--- src/rtl/fht_pkg.sv ---
// Shared definitions for the FHT front-end: loader states, bank count and
// the bit-reversal helper used to place samples in stage-0 order.
package fht_pkg;

    localparam int NUM_BANKS = 4;

    typedef enum logic [2:0] {
        LOAD,
        PAD,
        START,
        WAIT_LO,
        WAIT_HI
    } loader_state_t;

    // Reverse the lowest 'width' bits of 'value'; higher result bits are zero.
    function automatic logic [31:0] bitrev(input logic [31:0] value, input int width);
        logic [31:0] result;
        logic [31:0] rest;
        result = '0;
        rest   = value;
        for (int i = 0; i < 32; i++) begin
            if (i < width) begin
                result = {result[30:0], rest[0]};
                rest   = rest >> 1;
            end
        end
        return result;
    endfunction

endpackage

--- src/rtl/fht_input_loader.sv ---
// Serial-to-bank loader: writes each accepted sample at its bit-reversed
// position across four RAM banks, optionally zero-pads a short frame, then
// hands the frame to fht_control and waits for the transform to finish.
module fht_input_loader
    import fht_pkg::*;
#(
    parameter int A_BIT = 8,
    parameter int D_BIT = 16
) (
    input  logic                 iCLK,
    input  logic                 iRESET,
    input  logic [D_BIT-1:0]     iDATA,
    input  logic                 iVALID,
    output logic                 oREADY,
    input  logic                 iFLUSH,
    output logic [A_BIT-1:0]     oADDR_WR,
    output logic [D_BIT-1:0]     oDATA_WR,
    output logic [NUM_BANKS-1:0] oWE,
    output logic                 oSTART,
    input  logic                 iRDY,
    output logic                 oBUSY
);

    localparam int L = A_BIT + 2;
    localparam logic [L-1:0] LAST = {L{1'b1}};

    loader_state_t        state_reg, state_next;
    logic [L-1:0]         n_reg, n_next;
    logic [A_BIT-1:0]     addr_reg, addr_next;
    logic [D_BIT-1:0]     data_reg, data_next;
    logic [NUM_BANKS-1:0] we_reg, we_next;
    logic                 start_reg, start_next;
    logic                 alive_reg;
    logic [L-1:0]         rev;
    logic [NUM_BANKS-1:0] bank_onehot;
    logic                 accept;

    // Bit-reversed index of the current sample selects bank (top 2 bits) and address.
    assign rev         = L'(bitrev(32'(n_reg), L));
    assign bank_onehot = NUM_BANKS'(1) << rev[L-1:L-2];

    // alive_reg keeps oREADY low while reset is held even though state is LOAD.
    assign oREADY   = alive_reg && (state_reg == LOAD);
    assign accept   = iVALID && oREADY;
    assign oBUSY    = (state_reg == START) || (state_reg == WAIT_LO) || (state_reg == WAIT_HI);
    assign oADDR_WR = addr_reg;
    assign oDATA_WR = data_reg;
    assign oWE      = we_reg;
    assign oSTART   = start_reg;

    // Next-state, counter and write-port decode.
    always_comb begin
        state_next = state_reg;
        n_next     = n_reg;
        addr_next  = '0;
        data_next  = '0;
        we_next    = '0;
        start_next = 1'b0;
        unique case (state_reg)
            LOAD: begin
                if (accept) begin
                    we_next   = bank_onehot;
                    addr_next = rev[A_BIT-1:0];
                    data_next = iDATA;
                    if (n_reg == LAST) begin
                        // Frame complete; a coincident flush has nothing left to pad.
                        state_next = START;
                    end else begin
                        n_next = n_reg + 1'b1;
                        // Sample is written first, padding resumes at n+1.
                        if (iFLUSH) begin
                            state_next = PAD;
                        end
                    end
                end else if (iFLUSH && (n_reg != '0)) begin
                    state_next = PAD;
                end
            end
            PAD: begin
                we_next   = bank_onehot;
                addr_next = rev[A_BIT-1:0];
                if (n_reg == LAST) begin
                    state_next = START;
                end else begin
                    n_next = n_reg + 1'b1;
                end
            end
            START: begin
                if (iRDY) begin
                    start_next = 1'b1;
                    state_next = WAIT_LO;
                end
            end
            WAIT_LO: begin
                // iRDY falling means the core has taken the frame.
                if (!iRDY) begin
                    state_next = WAIT_HI;
                end
            end
            WAIT_HI: begin
                if (iRDY) begin
                    n_next     = '0;
                    state_next = LOAD;
                end
            end
            default: begin
                state_next = LOAD;
                n_next     = '0;
            end
        endcase
    end

    // State, counter and registered write-port outputs.
    always_ff @(posedge iCLK or posedge iRESET) begin
        if (iRESET) begin
            state_reg <= LOAD;
            n_reg     <= '0;
            addr_reg  <= '0;
            data_reg  <= '0;
            we_reg    <= '0;
            start_reg <= 1'b0;
            alive_reg <= 1'b0;
        end else begin
            state_reg <= state_next;
            n_reg     <= n_next;
            addr_reg  <= addr_next;
            data_reg  <= data_next;
            we_reg    <= we_next;
            start_reg <= start_next;
            alive_reg <= 1'b1;
        end
    end

endmodule

--- config.mk ---
export PLATFORM = ihp-sg13g2
export DESIGN_NAME = fht_input_loader
export DESIGN_NICKNAME = d
export VERILOG_FILES = /design/src/rtl/fht_pkg.sv /design/src/rtl/fht_input_loader.sv
export SDC_FILE = /design/constraint.sdc
export NUM_CORES = 1
export LEC_CHECK = 0
export BUFFER_PORTS_ARGS = -buffer_cell sg13g2_buf_4
export CAP_MARGIN = 20
export CELL_PAD_IN_SITES_DETAIL_PLACEMENT = 0
export CELL_PAD_IN_SITES_GLOBAL_PLACEMENT = 1
export CORE_MARGIN = 24
export CORE_UTILIZATION = 45
export DETAILED_ROUTE_END_ITERATION = 10
export GPL_ROUTABILITY_DRIVEN = 0
export PLACE_DENSITY_LB_ADDON = 0.05
export SKIP_LAST_GASP = 1
export SLEW_MARGIN = 10
export SYNTH_ARGS = -nofsm -noshare
export SYNTH_HDL_FRONTEND = slang
export SYNTH_SLANG_ARGS = --single-unit
export TNS_END_PERCENT = 5
--- constraint.sdc ---
create_clock -name iCLK -period 2.1 [get_ports iCLK]
set_input_delay 0.21 -clock iCLK [delete_from_list [all_inputs] [get_ports iCLK]]
set_output_delay 0.21 -clock iCLK [all_outputs]
set_load 0.005 [all_outputs]
# == Yosys cells after proc, flatten, opt, wreduce, memory -nomap -nowiden ==
# Cells that the tools add are included.
# classes
n_addsub,1
n_eq_ne,12
shift,1
n_mux,21
bitwise_logic,1
reduce_logical,10
# ops
op,n
one-hot mux 10 bit (4 select lines),1
two-way mux 16 bit,2
two-way mux 10 bit,3
two-way mux 3 bit,8
one-hot mux 8 bit (2 select lines),1
one-hot mux 3 bit (5 select lines),1
adder 10 x 1 -> 10 bit (second input constant),1
== test 10 bit (second input constant),1
!= test 2 bit (second input constant),5
nonzero test 10 bit,1
two-way mux 8 bit,1
one-hot mux 4 bit (2 select lines),1
== test 3 x 2 -> 1 bit (second input constant),2
AND reduction 6 bit,1
two-way mux 4 bit,1
!= test 4 x 3 -> 1 bit (second input constant),1
left shift 1 x 2 -> 4 bit (first input constant),1
== test 3 x 1 -> 1 bit (second input constant),1
== test 3 bit (second input constant),1
logical AND 1 bit,3
zero test 3 bit,1
!= test 3 x 2 -> 1 bit (second input constant),1
AND reduction 3 bit,1
logical OR 1 bit,2
other kinds (3),4
# totals
ff_bits,43
input_bits,21
wordCells,53

# == Longest topological paths before layout ==
# Gate-level depths: netlist (run 1).
# logic_depth
depth_word,5
depth_mapped,7

# == Worst setup path before layout (run 1) ==
# OpenSTA, ideal clock, no wires.
# synth_path
path_kind,register to register
from,register n_reg[0]
to,register state_reg[0]
setup_time_ps,127
t_arrival_ps,886
required_time_ps,1973
slack_ps,1087
path_stages_with_launch,7
synth_period_minus_slack_ps,1013
cell_sequence,dfrbpq_1 > buf_8 > nand4_1 > nor3_2 > o21ai_1 > or2_1 > o21ai_1
# synth_between
elab_chain_cells,4
word_cells_on_any_way,10
classes_between,eq/ne (4); mux (3); reduce/logical (3)
# synth_lines
item,line_no,rtl
from (decl),fht_input_loader.sv:28,"logic [L-1:0] n_reg, n_next;"
from (signal assigned),fht_input_loader.sv:125,n_reg <= n_next;
== test 10 bit or nonzero test 10 bit (tied branches),"fht_input_loader.sv:65, fht_input_loader.sv:82, fht_input_loader.sv:75",
two-way mux 3 bit or logical AND 1 bit (tied branches),"fht_input_loader.sv:65, fht_input_loader.sv:75",
two-way mux 3 bit or != test 3 x 2 -> 1 bit (tied branches),-,
one-hot mux 3 bit (5 select lines) or AND reduction 6 bit (tied branches),-,
to (signal assigned),fht_input_loader.sv:124,state_reg <= state_next;
to (decl),fht_input_loader.sv:27,"loader_state_t state_reg, state_next;"
# Parallel ways exist; a longest one is shown, timed or not.
# A chain may end at the register's enable or synchronous reset.

# == Worst setup path in the final report (run 1) ==
# layout_path
from,register state_reg[1]
to,output oREADY
# layout_between
elab_chain_cells,2
# layout_lines
item,line_no,rtl
zero test 3 bit,fht_input_loader.sv:43,assign oREADY = alive_reg && (state_reg == LOAD);
logical AND 1 bit,fht_input_loader.sv:43,
to (decl),fht_input_loader.sv:14,"output logic oREADY,"
# No other way between the ends.

==> impl_metrics.tcl, run 1 <==
set metrics [dict create \
    outcome "complete, no violations" \
    grt_pass1_wl_um 9842 \
    finalClockSkew_ns 0.005619 \
    hpwl_um 4900 \
    syn_nets 196 \
    synth.ff_latch_count 43 \
    cts_num_sinks 43 \
    final_common_cell "buf_4" \
    drive_above_1_share_pct 26.32 \
    layout.nets 265 \
    worst_slack_ns 0.8010 \
    hp-class "primary input to flip-flop" \
    setup_violations 0 \
    grt_overflow 0 \
    placement.io_buffers 51 \
    fin_crit_sh_pct 61.86 \
    syn_inst 175 \
    crit_path_start_kind "flip-flop" \
    die_area_um2 18030 \
    core_um2 7145 \
    clk_latency_ns 0.23 \
    clockBufferDepth 2 \
    areaGrowthSynthToFinish_pct 27.19 \
    initial_core_util_pct 46.88 \
    ant_nets 0 \
    hold_buffers 0 \
    viasPerCell 5.846 \
    leakage_nw 206.7 \
    post-cts-setup-buffers 0 \
    antenna_cells 0 \
    htreeDepth 3 \
    yosysWarnings 1 \
    synth_area_leader_cell "dfrbpq_1" \
    clk_pin_slew_ns 0.05 \
    seq_area_frac_synth_pct 62.90 \
    place_ws_ns 0.9104 \
    yosys.cell_types.count 29 \
    required_ns 1.89 \
    grt_pass1_vias 1524 \
    finalSetupTns_ns 0 \
    cts_tree "done" \
    worst_pin_slew_ns 0.2723 \
    grt_util_all_layers_pct 5.124 \
    finalCoreUtilization_pct 59.62 \
    report.final.slew_viol_count 0 \
    finalPower_w 0.002235 \
    cts_resized 0 \
    synth_top_area_share_pct 62.90 \
    post-route-drc-count 0 \
    period_needed_ns 1.299 \
    cp_max_fo 8 \
    vdd_ir_drop_max_mv 9.725 \
    cp-end-kind "primary output" \
    rsz0062_at_grt "false" \
    max_cap_violations 0 \
    largest_reg_flops 16 \
    routedWlPerCell_um 25.21 \
    fmax_ghz 0.7698 \
    r2r_setup_slack_ns 0.89 \
    die_h_um 134.3 \
    grt_max_degree 9 \
    die-width_um 134.3 \
    max_slew_margin_pct 89.14 \
    crit_arrival_ns 1.09 \
    antenna_found_initial 0 \
    root_buffer "buf_4" \
    drv_fanout 0 \
    first_iter_violations 67 \
    n_fill_cell 383 \
    rows 22 \
    synth_flop_cell "dfrbpq_1" \
    p_per_area_nw_per_um2 524.6 \
    most-common-layout-cells "60 x buf_4, 43 x dfrbpq_1, 24 x and2_1" \
    syn-mean-instance-area_um2 19.14 \
    wl_um 6228 \
    worstSetupPathType "flip-flop to primary output" \
    cts_made_buffers 9 \
    ios 52 \
    hold_viol 0 \
    synthTopCellsByArea "dfrbpq_1 63%, and2_1 6.5%, o21ai_1 4.3%" \
    tapCellCount 0 \
    first_pass_iters 4 \
    syn_area_um2 3349 \
    vias 1444 \
]
## synth_stat cells (all sizes together) (2+ instances only)
cell / n
a21o: 5
a21oi: 10
a22oi: 4
and2: 24
and3: 4
buf: 7
dfrbpq: 43
inv: 8
nand2: 12
nand2b: 2
nand3: 5
nand4: 2
nor2: 14
nor3: 6
nor4: 3
o21ai: 16
or2: 3
## metal layers
metal | track usage (%) | wire length (um)
Metal4 | 0 | 67
Metal5 | 0 | 0
Metal2 | 12.86 | 3227
Metal3 | 8.169 | 2933
## kinds of logic after synthesis
logic type	synth area share (%)
other cells	0.2167
buf+inv	3.955
flops	62.90
simple gates	22.27
compound gates	10.23
xor+xnor	0.4334
## final cells by class
class	count	area [um2]	area share, %
multi-input cells	116	1103	25.89
clock inverters	5	27.22	0.6388
repair buffers	65	841.9	19.76
inverters	8	43.55	1.022
clock buffers	9	130.6	3.066
flip-flops and latches	43	2107	49.45
tie cells	1	7.258	0.1704
## report_power, final
| group | internal [W] | total (W) | switching [W] |
|---|---|---|---|
| clock network | 0.000165 | 0.000349 | 0.000184 |
| logic | 0.000242 | 0.000537 | 0.000295 |
| registers | 0.00129 | 0.00135 | 0.0000576 |
| total | 0.00170 | 0.00224 | 0.000537 |
## final timing paths
check,cells after the start,start,endpoint
max reg2reg,6,state_reg[1]$_DFFE_PP0P_,n_reg[6]$_DFFE_PP0P_
min reg2reg,2,state_reg[0]$_DFFE_PP0P_,state_reg[0]$_DFFE_PP0P_
max in group asynchronous,4,iRESET,oADDR_WR[3]$_DFF_PP0_
max,4,state_reg[1]$_DFFE_PP0P_,oREADY
min,2,iRDY,state_reg[2]$_DFFE_PP0P_
min in group asynchronous,2,iRESET,oADDR_WR[7]$_DFF_PP0_
## critical path, cell delays in order (launching register included)
cell and delay (ns):
dfrbpq_1 0.18, buf_1 0.14, nor2_1 0.26, and3_1 0.19, buf_4 0.09
## through the flow
step,hold WS (ns),area [um2],instances
after global placement,0.3052,4102,233
after floorplan,0.2659,3349,175
after detailed placement,0.3173,4102,233
after CTS,0.1065,4260,247
after global routing,0.08960,4260,247
final,0.1198,4260,247
(Power assumes the default switching activity.)
==> run 2, diff against run 1 <==
--- a/config.mk
+++ b/config.mk
@@ -5,12 +5,13 @@
 export SDC_FILE = /design/constraint.sdc
 export NUM_CORES = 1
 export LEC_CHECK = 0
+export ABC_AREA = 1
 export BUFFER_PORTS_ARGS = -buffer_cell sg13g2_buf_4
 export CAP_MARGIN = 20
 export CELL_PAD_IN_SITES_DETAIL_PLACEMENT = 0
 export CELL_PAD_IN_SITES_GLOBAL_PLACEMENT = 1
 export CORE_MARGIN = 24
-export CORE_UTILIZATION = 45
+export CORE_UTILIZATION = 41
 export DETAILED_ROUTE_END_ITERATION = 10
 export GPL_ROUTABILITY_DRIVEN = 0
 export PLACE_DENSITY_LB_ADDON = 0.05
==> constraint.sdc (replaced) <==
create_clock -name iCLK -period 1.25 [get_ports iCLK]
set_input_delay 0.125 -clock iCLK [delete_from_list [all_inputs] [get_ports iCLK]]
set_output_delay 0.125 -clock iCLK [all_outputs]
set_load 0.005 [all_outputs]
==> impl_metrics.tcl, run 2 <==
set metrics [dict create \
    grt_pass1_wl_um 10010 \
    hold_viol 0 \
    htreeDepth 3 \
    wl_um 6306 \
    path_delay_family "simple AND/OR/NAND/NOR gates" \
    crit_path_start_kind "flip-flop" \
    ant_nets 0 \
    finalSetupTns_ns 0 \
    rows 22 \
    worstSetupPathType "flip-flop to flip-flop" \
    synth.ff_latch_count 43 \
    antenna_found_initial 0 \
    synth_area_leader_cell "dfrbpq_1" \
    path_cells "nand2_2 -> nor3_2 -> nand4_1 -> nor3_2 -> nand2_2 -> nand2_2 -> nand2_2 -> buf_2 -> nand2_1 -> o21ai_1" \
    layout.nets 289 \
    hp-class "primary input to flip-flop" \
    grt_util_all_layers_pct 4.800 \
    rsz0062_at_grt "true" \
    worst_pin_slew_ns 0.3134 \
    fin_crit_sh_pct 98.26 \
    die_h_um 137.2 \
    comb_power_share_pct 28.8 \
    placement.io_buffers 51 \
    antenna_cells 0 \
    finalCoreUtilization_pct 59.19 \
    yosys-top-cells-count "43 x dfrbpq_1, 30 x nand2_1, 20 x nor2_1" \
    rr_worst_depth 10 \
    drv_fanout 0 \
    n_fill_cell 400 \
    p_per_area_nw_per_um2 897.1 \
    r2r_setup_slack_ns 0.02 \
    min_to "oDATA_WR[8]$_DFF_PP0_" \
    outcome "complete, no violations" \
    syn_area_um2 3262 \
    fin_cells 271 \
    initial_core_util_pct 44.18 \
    p_int_w 0.002929 \
    design_area_um2 4371 \
    holdPathStages 2 \
    root_buffer "buf_4" \
    areaGrowthSynthToFinish_pct 33.98 \
    yosysMostFrequentCell "dfrbpq_1" \
    seqPwrFrac_pct 56.3 \
    first_iter_violations 148 \
    first_pass_iters 4 \
    synth_top_area_share_pct 64.57 \
    timing.rr.start "n_reg[1]$_DFFE_PP0P_" \
    cts_made_buffers 9 \
    cp-end-kind "flip-flop" \
    leakage_nw 218.2 \
    p_switching_w 0.0009916 \
    drive_above_1_share_pct 30.26 \
    crit_arrival_ns 1.33 \
    grt_pass1_vias 1449 \
    syn_inst 182 \
    path_common_cell "nand2_2" \
    cts_tree "done" \
    required_ns 1.36 \
    setup_violations 0 \
    slowest_delay_ns 0.20 \
    vdd_ir_drop_max_mv 6.258 \
    ios 52 \
    min_from "iDATA[8]" \
    syn-mean-instance-area_um2 17.92 \
    vias 1422 \
    seq_area_frac_synth_pct 64.57 \
    viasPerCell 5.247 \
    hpwl_um 5061 \
    grt_max_degree 9 \
    routedWlPerCell_um 23.27 \
    tapCellCount 0 \
    finalClockSkew_ns 0.009212 \
    cp_slowest_cell "dfrbpq_2" \
    max_slew_margin_pct 87.50 \
    placed_area_um2 4166 \
    period_needed_ns 1.228 \
    switching_share_pct 25.29 \
    clockBufferDepth 2 \
    largest_reg_flops 16 \
    cp_max_fo 8 \
    fmax_ghz 0.8142 \
    final_common_cell "buf_4" \
    reg2reg_to "n_reg[4]$_DFFE_PP0P_" \
    yosysWarnings 1 \
    critPathBufInv 1 \
    synth_flop_cell "dfrbpq_1" \
    syn_nets 203 \
    p_clk_share_pct 14.9 \
    yosys.cell_types.count 24 \
    synthTopCellsByArea "dfrbpq_1 65%, nand2_1 6.7%, nor2b_1 5.0%" \
    max_cap_violations 0 \
    placed_cells 254 \
    post-route-drc-count 0 \
    clk_pin_slew_ns 0.05 \
    grt_overflow 0 \
    report.final.slew_viol_count 0 \
    clk_latency_ns 0.23 \
    core_um2 7385 \
    die-width_um 137.2 \
    die_area_um2 18820 \
    most-common-layout-cells "60 x buf_4, 39 x dfrbpq_1, 29 x nand2_1" \
    cts_num_sinks 43 \
]
run 2: cell type report:
type	count	area, um2	area share, %
sequential	43	2114	48.36
multi-input combinational	114	997.9	22.83
timing repair buffer	78	972.5	22.25
clock buffer	9	130.6	2.989
inverter	21	121.6	2.781
clock inverter	5	27.22	0.6227
tie	1	7.258	0.1660
run 2: worst max-delay path by stage:
stage / start / end / slack (ns) / depth (start not counted)
floorplan: n_reg[1]$_DFFE_PP0P_ / n_reg[7]$_DFFE_PP0P_ / 0.04 / 9
global placement: state_reg[2]$_DFFE_PP0P_ / n_reg[4]$_DFFE_PP0P_ / 0.03 / 12
detailed placement: state_reg[2]$_DFFE_PP0P_ / n_reg[4]$_DFFE_PP0P_ / -0.03 / 12
CTS: state_reg[1]$_DFFE_PP0P_ / n_reg[4]$_DFFE_PP0P_ / 0.002 / 12
global route: n_reg[1]$_DFFE_PP0P_ / n_reg[8]$_DFFE_PP0P_ / -0.11 / 9
finish: n_reg[1]$_DFFE_PP0P_ / n_reg[4]$_DFFE_PP0P_ / 0.02 / 10
run 2: worst reg2reg max path: cells and delay by family, from the launching register on:
family	cells	stage delay, ns
AO/OA/AOI/OAI	1	0.05
AND/OR/NAND/NOR	8	0.74
flip-flops	1	0.20
buffers and inverters	1	0.13
run 2: through the flow:
stage | setup slack (ns) | hold slack, ns | power [W]
finish | 0.02174 | 0.04576 | 0.003921
detailed placement | -0.03370 | 0.2787 | 0.003296
global placement | 0.02980 | 0.2741 | 0.003269
floorplan | 0.04127 | 0.2151 | 0.002875
global route | -0.1113 | 0.01895 | 0.004139
CTS | 0.002370 | 0.03372 | 0.003883
run 2: per-layer routing:
metal,routed length (um),global-route usage (%),up-vias,part of all wire [%]
Metal1,-,-,781,-
Metal5,0,0,-,0
Metal2,3338,12.20,614,53
Metal3,2796,7.513,27,44
Metal4,171,0,0,2.7
run 2: timing repair:
action / in CTS / in global routing
gates resized for setup: 0 / 7
setup buffers: 1 / 2
hold buffers: 0 / 0
pin swaps: 1 / 5
setup endpoints to repair: 7 / 20
endpoints found under the hold margin: 0 / 0
run 2: logic make-up (layout without fill, tap and decap cells):
family	Yosys count	in the layout	synth area share, %
buffers and inverters	24	113	4.894
AND/OR/NAND/NOR	100	100	26.20
AO/OA/AOI/OAI	13	13	3.670
XOR/XNOR	1	1	0.4449
flip-flops	43	43	64.57
other	1	1	0.2225
run 2: power groups by stage:
| stage | Clock (W) | Combinational, W | Sequential, W |
|---|---|---|---|
| finish | 0.000584 | 0.00113 | 0.00221 |
| global route | 0.000653 | 0.00127 | 0.00222 |
| CTS | 0.000599 | 0.00108 | 0.00220 |
| detailed placement | 0 | 0.00107 | 0.00223 |
| global placement | 0 | 0.00105 | 0.00222 |
| floorplan | 0 | 0.000657 | 0.00222 |
==> run 3, diff against run 2 <==
--- a/config.mk
+++ b/config.mk
@@ -11,10 +11,11 @@
 export CELL_PAD_IN_SITES_DETAIL_PLACEMENT = 0
 export CELL_PAD_IN_SITES_GLOBAL_PLACEMENT = 1
 export CORE_MARGIN = 24
-export CORE_UTILIZATION = 41
+export CORE_UTILIZATION = 37
 export DETAILED_ROUTE_END_ITERATION = 10
 export GPL_ROUTABILITY_DRIVEN = 0
 export PLACE_DENSITY_LB_ADDON = 0.05
+export RECOVER_POWER = 100
 export SKIP_LAST_GASP = 1
 export SLEW_MARGIN = 10
 export SYNTH_ARGS = -nofsm -noshare
==> constraint.sdc (replaced) <==
create_clock -name iCLK -period 1 [get_ports iCLK]
set_input_delay 0.05 -clock iCLK [delete_from_list [all_inputs] [get_ports iCLK]]
set_output_delay 0.05 -clock iCLK [all_outputs]
set_load 0.005 [all_outputs]
==> impl_metrics.tcl, run 3 (synthesis results as in run 2) <==
set metrics [dict create \
    largest_reg_flops 16 \
    core_um2 8491 \
    cp_slowest_cell "dfrbpq_2" \
    report.final.slew_viol_count 0 \
    cp_max_fo 8 \
    wl_um 6745 \
    antenna_found_initial 0 \
    htreeDepth 3 \
    period_needed_ns 1.277 \
    max_slew_margin_pct 90.60 \
    finalSetupTns_ns -3.226 \
    rows 24 \
    most-common-layout-cells "53 x buf_1, 40 x dfrbpq_1, 31 x buf_4" \
    grt_pass1_vias 1622 \
    vias 1529 \
    timing.hold.ws_ns 0.1209 \
    hold_viol 0 \
    fmax_ghz 0.7828 \
    post-route-drc-count 0 \
    slowest_delay_ns 0.19 \
    finalCoreUtilization_pct 57.31 \
    cp-end-kind "flip-flop" \
    cts_tree "done" \
    setup_violations 22 \
    crit_path_start_kind "flip-flop" \
    place_ws_ns -0.2202 \
    hp-class "primary input to flip-flop" \
    clockBufferDepth 2 \
    grt_overflow 0 \
    worst_slack_ns -0.2775 \
    p_per_area_nw_per_um2 1053 \
    antenna_cells 0 \
    rsz0062_at_grt "true" \
    finalClockSkew_ns 0.005453 \
    cts_num_sinks 43 \
    grt_max_degree 9 \
    required_ns 1.09 \
    violations "setup timing" \
    max_cap_violations 0 \
    outcome "complete, but fails checks" \
    hpwl_um 5243 \
    grt_pass1_wl_um 10530 \
    worstSetupPathType "flip-flop to flip-flop" \
    die_h_um 141.9 \
    drv_fanout 0 \
    path_common_cell "nand2_2" \
    viasPerCell 4.808 \
    ant_nets 0 \
    first_pass_iters 4 \
    die_area_um2 20140 \
    fin_crit_sh_pct 127.7 \
    leakage_nw 254.6 \
    placement.io_buffers 51 \
    grt_util_all_layers_pct 4.853 \
    vdd_ir_drop_max_mv 18.42 \
    drive_above_1_share_pct 16.04 \
    clk_latency_ns 0.23 \
    root_buffer "buf_4" \
    routedWlPerCell_um 21.21 \
    final_common_cell "buf_1" \
    areaGrowthSynthToFinish_pct 49.17 \
    clk_pin_slew_ns 0.04 \
    ios 52 \
    first_iter_violations 112 \
    tapCellCount 0 \
    layout.nets 336 \
    initial_core_util_pct 38.42 \
    n_fill_cell 464 \
    worst_pin_slew_ns 0.2357 \
    die-width_um 141.9 \
    cts_made_buffers 9 \
    crit_arrival_ns 1.37 \
    path_cells "nand2_2 -> nor3_2 -> nand4_1 -> nor3_2 -> nand2_2 -> nand2_2 -> nand2_2 -> buf_8 -> o21ai_1" \
    finalPower_w 0.005126 \
]
==> run 3: cell types whose count changed in the layout (fill, tap and decap cells not counted), sizes merged <==
cell,previous run,this run
dlygate4sd2,0,30
dlygate4sd3,0,17
==> run 3: report_power, final <==
part / switching (W) / internal (W)
clock network: 0.000369 / 0.000345
registers: 0.0000567 / 0.00267
logic: 0.000853 / 0.000830
total: 0.00128 / 0.00385
==> run 3: final cells by class <==
type | count | area (um2) | area share [%]
Clock inverter | 5 | 27.22 | 0.5593
Tie cell | 1 | 7.258 | 0.1491
Multi-Input combinational cell | 114 | 992.5 | 20.40
Timing Repair Buffer | 125 | 1473 | 30.28
Inverter | 21 | 123.4 | 2.535
Sequential cell | 43 | 2112 | 43.40
Clock buffer | 9 | 130.6 | 2.685
==> run 3: what timing repair did <==
item | CTS | global route
pin swaps | 0 | 2
hold endpoints to repair | 17 | 0
resized for setup | 0 | 4
hold buffers | 17 | 0
endpoints found under the setup margin | 26 | 41
setup buffers | 1 | 3
==> run 3: path summary, 6_finish.rpt <==
check	startpoint	end	slack (ns)	cells after the start
max	n_reg[1]$_DFFE_PP0P_	n_reg[8]$_DFFE_PP0P_	-0.28	9
min	iRDY	state_reg[2]$_DFFE_PP0P_	0.12	5
max reg2reg	n_reg[1]$_DFFE_PP0P_	n_reg[8]$_DFFE_PP0P_	-0.28	9
min reg2reg	n_reg[6]$_DFFE_PP0P_	oADDR_WR[3]$_DFF_PP0_	0.32	2
max in group asynchronous	iRESET	n_reg[7]$_DFFE_PP0P_	0.27	4
min in group asynchronous	iRESET	oDATA_WR[3]$_DFF_PP0_	0.41	3
==> run 3: layer usage <==
layer	vias to the layer above	GRT usage [%]	routed length, um
Metal3	18	6.924	2690
Metal2	631	13.23	3971
Metal4	0	0	83
Metal5	-	0	0
Metal1	880	-	-
==> run 3: metrics by stage <==
stage	instances	area [um2]
2_1_floorplan	182	3268
3_3_place_gp	283	4384
3_5_place_dp	283	4384
4_1_cts	315	4826
5_1_grt	318	4866
6_report	318	4866
==> run 3: worst max-delay path, delay by kind of cell, from the launching register on <==
| kind | cells | cell delay, ns |
|---|---|---|
| AO/OA/AOI/OAI | 1 | 0.09 |
| buffers and inverters | 1 | 0.12 |
| flip-flops | 1 | 0.19 |
| AND/OR/NAND/NOR | 7 | 0.75 |
